==> config.mk <==
export PLATFORM = ihp-sg13g2
export DESIGN_NAME = riscv_keypad_scanner
export DESIGN_NICKNAME = d
export VERILOG_FILES = /design/src/rtl/riscv_keypad_scanner_pkg.sv /design/src/rtl/riscv_tick_gen.sv /design/src/rtl/riscv_keypad_scanner.sv
export SDC_FILE = /design/constraint.sdc
export NUM_CORES = 1
export LEC_CHECK = 0
export ABC_AREA = 1
export BUFFER_PORTS_ARGS = -buffer_cell sg13g2_buf_4
export CAP_MARGIN = 10
export CORE_ASPECT_RATIO = 1.2
export CORE_MARGIN = 20
export CORE_UTILIZATION = 40
export DETAILED_ROUTE_END_ITERATION = 12
export MAX_ROUTING_LAYER = Metal4
export SYNTH_ARGS = -nofsm -noshare
export SYNTH_HDL_FRONTEND = slang
export SYNTH_SLANG_ARGS = --single-unit
==> constraint.sdc <==
create_clock -name clk -period 3.46 [get_ports clk]
set_clock_uncertainty 0.1 [all_clocks]
set_input_delay 0.692 -clock clk [delete_from_list [all_inputs] [get_ports clk]]
set_output_delay 0.692 -clock clk [all_outputs]
set_load 0.1 [all_outputs]
==> src/rtl/riscv_keypad_scanner_pkg.sv <==
// rtl/riscv_keypad_scanner_pkg.sv - shared types, constants and column decoder for the keypad scanner
package riscv_keypad_scanner_pkg;

    localparam int KP_ROWS             = 4;
    localparam int KP_COLS             = 4;
    localparam int KP_CLK_DIV_DEFAULT  = 100000;
    localparam int KP_DEBOUNCE_DEFAULT = 10;

    typedef enum logic [1:0] {
        KP_SCAN     = 2'd0,
        KP_DEBOUNCE = 2'd1,
        KP_PRESSED  = 2'd2
    } kp_state_e;

    typedef struct packed {
        logic       valid;
        logic [1:0] idx;
    } kp_col_t;

    // Valid only when exactly one column line is pulled low.
    function automatic kp_col_t kp_decode_cols(input logic [KP_COLS-1:0] cols);
        kp_col_t r;
        r.valid = 1'b1;
        r.idx   = 2'd0;
        case (cols)
            4'b1110: r.idx = 2'd0;
            4'b1101: r.idx = 2'd1;
            4'b1011: r.idx = 2'd2;
            4'b0111: r.idx = 2'd3;
            default: r.valid = 1'b0;
        endcase
        return r;
    endfunction

endpackage

==> src/rtl/riscv_tick_gen.sv <==
// rtl/riscv_tick_gen.sv - free-running divider emitting a one-cycle tick every DIV clocks
module riscv_tick_gen #(
    parameter int DIV = 2
) (
    input  logic clk,
    input  logic rst,
    output logic tick
);

    localparam int            CW   = $clog2(DIV);
    localparam logic [CW-1:0] LAST = CW'(DIV - 1);

    logic [CW-1:0] cnt_q;
    logic [CW-1:0] cnt_d;

    always_comb begin
        tick  = (cnt_q == LAST);
        cnt_d = tick ? '0 : cnt_q + CW'(1);
    end

    always_ff @(posedge clk or negedge rst) begin
        if (!rst) begin
            cnt_q <= '0;
        end else begin
            cnt_q <= cnt_d;
        end
    end

endmodule

==> src/rtl/riscv_keypad_scanner.sv <==
// rtl/riscv_keypad_scanner.sv - 4x4 matrix keypad scanner with debounce and key code encoding
module riscv_keypad_scanner
    import riscv_keypad_scanner_pkg::*;
#(
    parameter int CLK_DIV        = KP_CLK_DIV_DEFAULT,
    parameter int DEBOUNCE_TICKS = KP_DEBOUNCE_DEFAULT
) (
    input  logic       clk,
    input  logic       rst,
    output logic [3:0] row_out,
    input  logic [3:0] col_in,
    output logic [3:0] keyboard,
    output logic       key_valid,
    output logic       key_strobe
);

    localparam int               DEB_W    = $clog2(DEBOUNCE_TICKS + 1);
    localparam logic [DEB_W-1:0] DEB_LAST = DEB_W'(DEBOUNCE_TICKS);

    logic               tick;
    logic [KP_COLS-1:0] col_meta_q;
    logic [KP_COLS-1:0] col_s_q;

    kp_state_e          state_q, state_d;
    logic [1:0]         row_idx_q, row_idx_d;
    logic [KP_ROWS-1:0] row_out_q, row_out_d;
    logic [3:0]         cand_q, cand_d;
    logic [3:0]         keyboard_q, keyboard_d;
    logic               valid_q, valid_d;
    logic               strobe_q, strobe_d;
    logic [DEB_W-1:0]   deb_q, deb_d;
    logic [DEB_W-1:0]   rel_q, rel_d;

    kp_col_t            dec;
    logic [3:0]         code;

    riscv_tick_gen #(.DIV(CLK_DIV)) u_tick_gen (
        .clk  (clk),
        .rst  (rst),
        .tick (tick)
    );

    always_comb begin
        dec        = kp_decode_cols(col_s_q);
        code       = {row_idx_q, dec.idx};
        state_d    = state_q;
        row_idx_d  = row_idx_q;
        cand_d     = cand_q;
        keyboard_d = keyboard_q;
        valid_d    = valid_q;
        strobe_d   = 1'b0;
        deb_d      = deb_q;
        rel_d      = rel_q;
        if (tick) begin
            unique case (state_q)
                KP_SCAN: begin
                    if (dec.valid) begin
                        cand_d = code;
                        if (DEB_LAST == DEB_W'(1)) begin
                            state_d    = KP_PRESSED;
                            keyboard_d = code;
                            valid_d    = 1'b1;
                            strobe_d   = 1'b1;
                            deb_d      = '0;
                        end else begin
                            state_d = KP_DEBOUNCE;
                            deb_d   = DEB_W'(1);
                        end
                    end else begin
                        row_idx_d = row_idx_q + 2'd1;
                    end
                end
                KP_DEBOUNCE: begin
                    // Row stays frozen here so a bounce re-scans the same row next tick.
                    if (dec.valid && code == cand_q) begin
                        if (deb_q + DEB_W'(1) == DEB_LAST) begin
                            state_d    = KP_PRESSED;
                            keyboard_d = cand_q;
                            valid_d    = 1'b1;
                            strobe_d   = 1'b1;
                            deb_d      = '0;
                        end else begin
                            deb_d = deb_q + DEB_W'(1);
                        end
                    end else begin
                        state_d = KP_SCAN;
                        deb_d   = '0;
                    end
                end
                KP_PRESSED: begin
                    if (col_s_q == '1) begin
                        if (rel_q + DEB_W'(1) == DEB_LAST) begin
                            state_d   = KP_SCAN;
                            valid_d   = 1'b0;
                            rel_d     = '0;
                            row_idx_d = row_idx_q + 2'd1;
                        end else begin
                            rel_d = rel_q + DEB_W'(1);
                        end
                    end else begin
                        rel_d = '0;
                    end
                end
                default: state_d = KP_SCAN;
            endcase
        end
        row_out_d = ~(KP_ROWS'(1) << row_idx_d);
    end

    always_ff @(posedge clk or negedge rst) begin
        if (!rst) begin
            col_meta_q <= '1;
            col_s_q    <= '1;
            state_q    <= KP_SCAN;
            row_idx_q  <= 2'd0;
            row_out_q  <= 4'b1110;
            cand_q     <= 4'h0;
            keyboard_q <= 4'h0;
            valid_q    <= 1'b0;
            strobe_q   <= 1'b0;
            deb_q      <= '0;
            rel_q      <= '0;
        end else begin
            col_meta_q <= col_in;
            col_s_q    <= col_meta_q;
            state_q    <= state_d;
            row_idx_q  <= row_idx_d;
            row_out_q  <= row_out_d;
            cand_q     <= cand_d;
            keyboard_q <= keyboard_d;
            valid_q    <= valid_d;
            strobe_q   <= strobe_d;
            deb_q      <= deb_d;
            rel_q      <= rel_d;
        end
    end

    assign row_out    = row_out_q;
    assign keyboard   = keyboard_q;
    assign key_valid  = valid_q;
    assign key_strobe = strobe_q;

endmodule

==> impl_metrics.yaml, run 1 <==
setup_path:
  cp_data_arrival_time_ps: 1850
  crit_path_max_fanout: 7
  cp-start-kind: "flip-flop"
  cp.required_ps: 3480
  path_class: "reg -> reg"
  critPathCaptureType: "flip-flop"
cts:
  numCtsBuffers: 9
  cts.hold.buffers_added: 0
  path_clk_slew_ps: 50
  cts_sinks: 51
  postCtsResizedCells: 0
  cts_tree: "built"
  cts-htree-levels: 3
  root_buffer: "buf_4"
  cts.path.max_buffers: 2
  insertion_delay_ps: 230
  postCtsSetupBuffers: 0
synth:
  synth_area_leader_cell: "dfrbpq_1"
  synthTopCellsByCount: "51 x dfrbpq_1, 47 x inv_1, 29 x nor2_1"
  syn_inst: 244
  syn_area_um2: 4159
  yosys-top-cells-area: "dfrbpq_1 60%, inv_1 6.2%, nor2_1 5.1%"
  synth_area_per_cell_um2: 17.04
  synth_most_common_cell: "dfrbpq_1"
  synth_fp_nets: 250
  ys_warn_count: 1
  synth-seq-cells: 51
  synth_top_area_share_pct: 60.08
  ys_seq_area_share_pct: 60.08
  ys_types: 24
  synthFlopType: "dfrbpq_1"
cells_and_area:
  stdcell_area_um2: 4578
  drive_above_1_share_pct: 11.47
  final_nets: 282
  area_growth_pct: 10.08
  num_antenna_cells: 0
route:
  drtPass1Iterations: 4
  via_count: 1621
  drc: 0
  drt-total-wl_um: 5512
  post_drt_wl_per_cell_um: 19.76
  ant_nets: 0
  drt_iter0_drc: 83
  via_per_inst: 5.810
place:
  post-place-ws_ps: 1635
  io_buffers: 15
  place_hpwl_um: 4081
  gp_congestion: 0.5912
  placed_area_um2: 4420
sta:
  fanout_violations: 0
  slew_headroom_pct: 82.25
  fmax_mhz: 546.8
  setup_ws_ps: 1631
  tns_ps: 0
  final-hold-violation-count: 0
  fin_crit_sh_pct: 52.86
  setup_viol: 0
  worstMarginPinSlew_ps: 445.0
  maxSlewViolCount: 0
  period_minus_slack_ps: 1829
  grt_setup_unrepaired: "no"
status:
  status: "complete, no violations"
min_path:
  worstHoldPathType: "reg -> reg"
power:
  power.switching_uw: 138.2
  totalPowerFinal_uw: 1036
  ir_drop_mv: 3.590
  p_leak_uw: 0.3454
  pwr-share-comb_pct: 1.8
  cellPowerDensity_nw_per_um2: 226.3
  p_sw_share_pct: 13.34
  pwr-share-clk_pct: 21.8
  cellInternalPower_uw: 897.5
  seqPwrFrac_pct: 76.4
grt:
  grt-ovfl-total: 0
  grt_pass1_wl_um: 9014
  grt_util_all_layers_pct: 5.618
  antenna_found_initial: 0
  grt_pass1_vias: 1629
  grt_max_degree: 9
floorplan:
  rows: 28
  fp.coreArea_um2: 9805
  ios: 16
  initial_core_util_pct: 42.41
  dieArea_um2: 20190
  die_w_um: 133.1
  well_tap_count: 0
  die_h_um: 151.7
flow_run:
  maxCapViolations: 0
-- worst paths after layout --
kind	from	end	slack, ps	cells past startpoint
hold / removal	col_meta_q[3]$_DFF_PN1_	col_s_q[3]$_DFF_PN1_	90	0
setup / recovery	u_tick_gen.cnt_q[0]$_DFF_PN0_	cand_q[2]$_DFFE_PN0P_	1630	6
hold reg to reg	col_meta_q[3]$_DFF_PN1_	col_s_q[3]$_DFF_PN1_	90	0
setup reg to reg	u_tick_gen.cnt_q[0]$_DFF_PN0_	cand_q[2]$_DFFE_PN0P_	1630	6
min in group asynchronous	rst	col_s_q[3]$_DFF_PN1_	550	1
max in group asynchronous	rst	keyboard[3]$_DFFE_PN0P_	1930	4
-- critical path: stages (launching register included) --
cell	delay (ps)
dfrbpq_1	220
nand2_2	90
nor3_2	160
inv_1	140
nor4_1	420
nand3b_1	390
mux2_1	200
-- power by group through the flow --
stage                     registers (µW)  logic [µW]  clock network, µW
after floorplan                      803        6.09                  0
after CTS                            791        18.9                232
after global placement               802        18.4                  0
after detailed placement             802        18.7                  0
after global routing                 790        20.9                251
final                                792        18.6                226
-- layer usage --
| metal | up-vias | GRT usage (%) | wire length [µm] |
|---|---|---|---|
| Metal5 | - | - | 0 |
| Metal4 | 0 | 0 | 103 |
| Metal3 | 27 | 6.326 | 2370 |
| Metal2 | 708 | 10.32 | 3037 |
| Metal1 | 886 | - | - |
-- kinds of logic after synthesis --
| kind of cell | synth area share, % |
|---|---|
| compound gates | 5.887 |
| xor+xnor | 4.887 |
| buf+inv | 6.501 |
| flops | 60.08 |
| mux | 0.4363 |
| simple gates | 22.21 |
-- registers in the layout, summed over array words and instances (netlist names) --
name	count
col_meta_q	4
u_tick_gen.cnt_q	17
row_out	4
col_s_q	4
row_idx_q	2
deb_q	4
cand_q	4
keyboard	4
key_strobe	1
state_q	2
key_valid	1
rel_q	4
-- final cells by class --
type,instances,area (µm²)
repair buffers,23,275.8
inverters,47,255.8
clock buffers,9,130.6
flip-flops and latches,51,2498
multi-input cells,144,1390
clock inverters,5,27.22
fillers,579,5227
-- placed cells by master (no fill, tap or decap), types with 4 or more instances in the layout --
cell	n
nor2_1	29
nand3_1	11
nor3_2	4
a21oi_1	9
xnor2_1	13
nor3_1	7
inv_1	52
nor2b_1	6
o21ai_1	13
dfrbpq_1	51
buf_4	24
buf_1	8
nand2_1	24
nand4_1	8
-- stage by stage --
stage	utilization [%]	instances	hold WS [ps]
CTS	46.69	279	93.28
finish	46.69	279	93.98
floorplan	-	244	83.58
detailed placement	45.08	265	84.22
global placement	45.08	265	85.03
global route	46.69	279	100.0
Power figures use the tool's default switching activity.
==> run 2, diff against run 1 <==
--- a/config.mk
+++ b/config.mk
@@ -5,7 +5,7 @@
 export SDC_FILE = /design/constraint.sdc
 export NUM_CORES = 1
 export LEC_CHECK = 0
-export ABC_AREA = 1
+export ABC_AREA = 0
 export BUFFER_PORTS_ARGS = -buffer_cell sg13g2_buf_4
 export CAP_MARGIN = 10
 export CORE_ASPECT_RATIO = 1.2
==> constraint.sdc (replaced) <==
create_clock -name clk -period 1.8 [get_ports clk]
set_clock_uncertainty 0.1 [all_clocks]
set_input_delay 0.36 -clock clk [delete_from_list [all_inputs] [get_ports clk]]
set_output_delay 0.36 -clock clk [all_outputs]
set_load 0.1 [all_outputs]
==> impl_metrics.yaml, run 2 <==
status:
  status: "complete, no violations"
synth:
  synth_top_area_share_pct: 54.21
  synth_area_per_cell_um2: 17.26
  ys_types: 34
  synth_area_leader_cell: "dfrbpq_1"
  synth-seq-cells: 51
  synth_fp_nets: 273
  syn_inst: 267
  synth_most_common_cell: "dfrbpq_1"
  syn_area_um2: 4609
  yosys-top-cells-area: "dfrbpq_1 54%, o21ai_1 4.5%, nand2_1 3.1%"
  ys_seq_area_share_pct: 54.21
  synthFlopType: "dfrbpq_1"
  ys_warn_count: 1
  synthTopCellsByCount: "51 x dfrbpq_1, 23 x o21ai_1, 22 x inv_1"
cts:
  path_clk_slew_ps: 50
  cts-htree-levels: 3
  postCtsResizedCells: 0
  postCtsSetupBuffers: 0
  cts_tree: "built"
  cts.path.max_buffers: 2
  numCtsBuffers: 9
  root_buffer: "buf_4"
  cts.hold.buffers_added: 0
  cts_sinks: 51
  insertion_delay_ps: 230
route:
  drt-metal2-wl_um: 3691
  dr_wl_metal4_um: 159
  wl_metal3_um: 2601
  drtPass1Iterations: 4
  via_per_inst: 6.042
  ant_nets: 0
  drt-total-wl_um: 6452
  via_count: 1855
  drc: 0
  drt_iter0_drc: 60
  post_drt_wl_per_cell_um: 21.02
setup_path:
  cp-start-kind: "flip-flop"
  cp.required_ps: 1820
  path_class: "reg -> reg"
  critPathCaptureType: "flip-flop"
  cp_data_arrival_time_ps: 1580
  r2r_setup_slack_ps: 230
  crit_path_max_fanout: 7
floorplan:
  rows: 30
  die_h_um: 157.6
  well_tap_count: 0
  initial_core_util_pct: 41.71
  die_w_um: 138.0
  fp.coreArea_um2: 11050
  ios: 16
  dieArea_um2: 21740
flow_run:
  maxCapViolations: 0
sta:
  worstMarginPinSlew_ps: 320.2
  whs_ps: 91.92
  grt_setup_unrepaired: "no"
  setup_viol: 0
  fin_crit_sh_pct: 87.01
  maxSlewViolCount: 0
  tns_ps: 0
  final-hold-violation-count: 0
  period_minus_slack_ps: 1566
  fmax_mhz: 638.5
  slew_headroom_pct: 87.23
  fanout_violations: 0
power:
  p_leak_uw: 0.3955
  cellPowerDensity_nw_per_um2: 397.6
  ir_drop_mv: 3.262
cells_and_area:
  n_fill_cell: 668
  drive_above_1_share_pct: 11.07
  most-common-layout-cells: "51 x dfrbpq_1, 27 x inv_1, 24 x buf_4"
  num_antenna_cells: 0
  largest_register_ffs: 17
  area_growth_pct: 9.528
  final_nets: 310
  layout_commonest_cell: "dfrbpq_1"
  regMostFlops: "u_tick_gen.cnt_q"
grt:
  grt_util_all_layers_pct: 6.221
  grt_pass1_vias: 1870
  grt_pass1_wl_um: 10840
  grt_max_degree: 9
  grt-ovfl-total: 0
  antenna_found_initial: 0
place:
  gp_congestion: 0.5980
  io_buffers: 15
  place_hpwl_um: 4972
min_path:
  worstHoldPathType: "reg -> reg"
## run 2: cell types whose count changed in the layout (fill, tap and decap cells not counted), moves of 8 or more
cell      change
xor2_1        +8
nand2b_1     +10
o21ai_1      +10
nor2_1        -9
buf_1        +11
inv_1        -25
## run 2: worst paths after layout
check / depth (start not counted) / startpoint / to
worst max register to register: 8 / col_s_q[1]$_DFF_PN1_ / keyboard[3]$_DFFE_PN0P_
worst max-delay path: 8 / col_s_q[1]$_DFF_PN1_ / keyboard[3]$_DFFE_PN0P_
worst min register to register: 0 / col_meta_q[0]$_DFF_PN1_ / col_s_q[0]$_DFF_PN1_
max in group asynchronous: 3 / rst / u_tick_gen.cnt_q[13]$_DFF_PN0_
worst min-delay path: 0 / col_meta_q[0]$_DFF_PN1_ / col_s_q[0]$_DFF_PN1_
min in group asynchronous: 1 / rst / state_q[1]$_DFFE_PN0P_
## run 2: logic make-up (layout without fill, tap and decap cells)
family / after synthesis / after routing / synth area share, %
DFF: 51 / 51 / 54.21
xor gates and xnor gates: 18 / 18 / 5.669
muxes: 7 / 7 / 2.756
AOI/OAI and AO/OA: 45 / 45 / 9.683
buffers and inverters: 32 / 72 / 4.606
and+or+nand+nor: 114 / 114 / 23.07
## run 2: report_power, final
| group | internal, µW | switching [µW] |
|---|---|---|
| sequential | 1520 | 3.38 |
| clock | 192 | 236 |
| combinational | 20.7 | 33.6 |
## run 2: metal layers
layer | up-vias | track usage, % | share of wire, %
Metal1 | 1022 | - | -
Metal2 | 810 | 12.25 | 57
Metal3 | 23 | 6.359 | 40
Metal4 | 0 | 0 | 2.5
Metal5 | - | - | 0
## run 2: cell type report
class | count | area [µm²] | share of cell area [%]
Clock buffer | 9 | 130.6 | 2.588
Clock inverter | 5 | 27.22 | 0.5392
Multi-Input combinational cell | 184 | 1898 | 37.60
Timing Repair Buffer | 36 | 373.8 | 7.405
Inverter | 22 | 119.8 | 2.372
Sequential cell | 51 | 2498 | 49.50
## run 2: through the flow
step / power, µW / util (%) / area, µm² / instances / worst slack, ps
2_1_floorplan: 1571 / - / 4609 / 267 / 388.5
3_3_place_gp: 1598 / 44.25 / 4890 / 293 / 280.7
3_5_place_dp: 1598 / 44.25 / 4890 / 293 / 256.4
4_1_cts: 2027 / 45.68 / 5048 / 307 / 237.8
5_1_grt: 2070 / 45.68 / 5048 / 307 / 87.06
6_report: 2007 / 45.68 / 5048 / 307 / 233.8
## run 2: worst max-delay path, stage by stage, from the launching register on
cell	delay (ps)
dfrbpq_1	230
buf_1	140
or2_1	130
nor3_1	100
a22oi_1	120
a21oi_2	160
nand4_1	160
buf_1	160
mux2_1	150
==> run 3, diff against run 2 <==
--- a/config.mk
+++ b/config.mk
@@ -9,10 +9,10 @@
 export BUFFER_PORTS_ARGS = -buffer_cell sg13g2_buf_4
 export CAP_MARGIN = 10
 export CORE_ASPECT_RATIO = 1.2
-export CORE_MARGIN = 20
 export CORE_UTILIZATION = 40
 export DETAILED_ROUTE_END_ITERATION = 12
 export MAX_ROUTING_LAYER = Metal4
+export REMOVE_ABC_BUFFERS = 1
 export SYNTH_ARGS = -nofsm -noshare
 export SYNTH_HDL_FRONTEND = slang
 export SYNTH_SLANG_ARGS = --single-unit
==> impl_metrics.yaml, run 3 (synthesized netlist as in run 2, its figures left out) <==
cts:
  cts.path.max_buffers: 2
  cts.hold.buffers_added: 0
  root_buffer: "buf_4"
  path_clk_slew_ps: 50
  postCtsResizedCells: 0
  cts_sinks: 51
  cts-htree-levels: 3
  numCtsBuffers: 9
  cts_tree: "built"
  postCtsSetupBuffers: 0
  insertion_delay_ps: 230
sta:
  period_minus_slack_ps: 1593
  fmax_mhz: 627.6
  grt_setup_unrepaired: "no"
  setup_ws_ps: 206.5
  tns_ps: 0
  final-hold-violation-count: 0
  fin_crit_sh_pct: 88.53
  slew_headroom_pct: 86.17
  fanout_violations: 0
  maxSlewViolCount: 0
  worstMarginPinSlew_ps: 346.7
  setup_viol: 0
power:
  p_leak_uw: 0.3966
  cellInternalPower_uw: 1733
  p_sw_share_pct: 13.60
  power.switching_uw: 272.8
  cellPowerDensity_nw_per_um2: 397.6
  pwr-share-clk_pct: 21.4
  seqPwrFrac_pct: 75.9
  totalPowerFinal_uw: 2006
  pwr-share-comb_pct: 2.7
  ir_drop_mv: 3.550
cells_and_area:
  finalNonFillerCells: 307
  most-common-layout-cells: "51 x dfrbpq_1, 27 x inv_1, 24 x buf_4"
  postLayoutCoreUtil_pct: 45.67
  num_antenna_cells: 0
  area_growth_pct: 9.488
  layout_commonest_cell: "dfrbpq_1"
  final_nets: 310
  drive_above_1_share_pct: 10.75
  n_fill_cell: 655
  largest_register_ffs: 17
  regMostFlops: "u_tick_gen.cnt_q"
setup_path:
  startpoint: "col_s_q[1]$_DFF_PN1_"
  slowest_delay_ps: 230
  cp.required_ps: 1810
  worst_path_most_repeated_cell: "buf_1"
  cp_slowest_cell: "dfrbpq_1"
  critPathTopFamily: "simple AND/OR/NAND/NOR gates"
  path_class: "reg -> reg"
  crit_buf_inv: 2
  critPathCaptureType: "flip-flop"
  cp_data_arrival_time_ps: 1610
  r2r_start: "col_s_q[1]$_DFF_PN1_"
  crit_path_max_fanout: 7
  cp-start-kind: "flip-flop"
  crit_chain: "buf_1, or2_1, nor3_1, a22oi_1, a21oi_2, nand4_1, buf_1, mux2_1"
place:
  post-place-ws_ps: 231.5
  gp_congestion: 0.5787
  io_buffers: 15
  dp_cells: 293
  place_hpwl_um: 4973
status:
  status: "complete, no violations"
floorplan:
  dieArea_um2: 20290
  fp.coreArea_um2: 11050
  well_tap_count: 0
  rows: 30
  die_h_um: 152.6
  ios: 16
  initial_core_util_pct: 41.71
  die_w_um: 133.0
min_path:
  worstHoldPathType: "reg -> reg"
  hold_path.startpoint: "col_meta_q[3]$_DFF_PN1_"
route:
  drt_iter0_drc: 97
  drtPass1Iterations: 4
  drc: 0
  post_drt_wl_per_cell_um: 21.24
  via_count: 1865
  ant_nets: 0
  via_per_inst: 6.075
  drt-total-wl_um: 6520
flow_run:
  maxCapViolations: 0
grt:
  grt_max_degree: 9
  grt_pass1_wl_um: 11010
  antenna_found_initial: 0
  grt_pass1_vias: 1950
  grt_util_all_layers_pct: 6.612
  grt-ovfl-total: 0
[run 3: cell count changes in the layout (fill, tap and decap cells not counted)]
| cell | before | now |
|---|---|---|
| buf_2 | 2 | 1 |
| buf_1 | 19 | 20 |
[run 3: layout make-up]
| class | count | area, µm² | area share (%) |
|---|---|---|---|
| sequential | 51 | 2498 | 49.51 |
| multi-input combinational | 184 | 1898 | 37.61 |
| timing repair buffer | 36 | 372.0 | 7.371 |
| inverter | 22 | 119.8 | 2.373 |
| clock buffer | 9 | 130.6 | 2.589 |
| clock inverter | 5 | 27.22 | 0.5394 |
[run 3: power groups by stage]
stage / registers (µW) / logic [µW] / clock network, µW
2_1_floorplan: 1550 / 20.1 / 0
3_3_place_gp: 1540 / 53.6 / 0
3_5_place_dp: 1540 / 54.4 / 0
4_1_cts: 1520 / 54.6 / 445
5_1_grt: 1520 / 60.3 / 492
6_report: 1520 / 53.9 / 429
[run 3: path summary, 6_finish.rpt]
| path | to | slack, ps | depth (start not counted) |
|---|---|---|---|
| worst min register to register | col_s_q[3]$_DFF_PN1_ | 100 | 0 |
| worst min-delay path | col_s_q[3]$_DFF_PN1_ | 100 | 0 |
| max in group asynchronous | cand_q[1]$_DFFE_PN0P_ | 930 | 3 |
| worst max register to register | keyboard[0]$_DFFE_PN0P_ | 210 | 8 |
| min in group asynchronous | u_tick_gen.cnt_q[8]$_DFF_PN0_ | 230 | 1 |
| worst max-delay path | keyboard[0]$_DFFE_PN0P_ | 210 | 8 |
[run 3: layer usage]
| metal | share of wire (%) | up-vias | wire length (µm) | GRT usage, % |
|---|---|---|---|---|
| Metal1 | - | 1022 | - | - |
| Metal2 | 55 | 808 | 3597 | 12.32 |
| Metal3 | 42 | 35 | 2732 | 7.259 |
| Metal4 | 2.9 | 0 | 190 | 0.06829 |
| Metal5 | 0 | - | 0 | - |
[run 3: stage by stage]
| stage | area (µm²) | hold slack [ps] |
|---|---|---|
| 6_report | 5046 | 95.36 |
| 2_1_floorplan | 4516 | 83.58 |
| 3_5_place_dp | 4888 | 85.87 |
| 4_1_cts | 5046 | 94.38 |
| 5_1_grt | 5046 | 95.76 |
| 3_3_place_gp | 4888 | 85.30 |
[run 3: worst register-to-register path, delay by kind of cell (launching register included)]
kind	cells	stage delay, ps
AND/OR/NAND/NOR	3	400
buffers and inverters	2	300
AO/OA/AOI/OAI	2	290
flip-flops	1	230
multiplexers	1	160
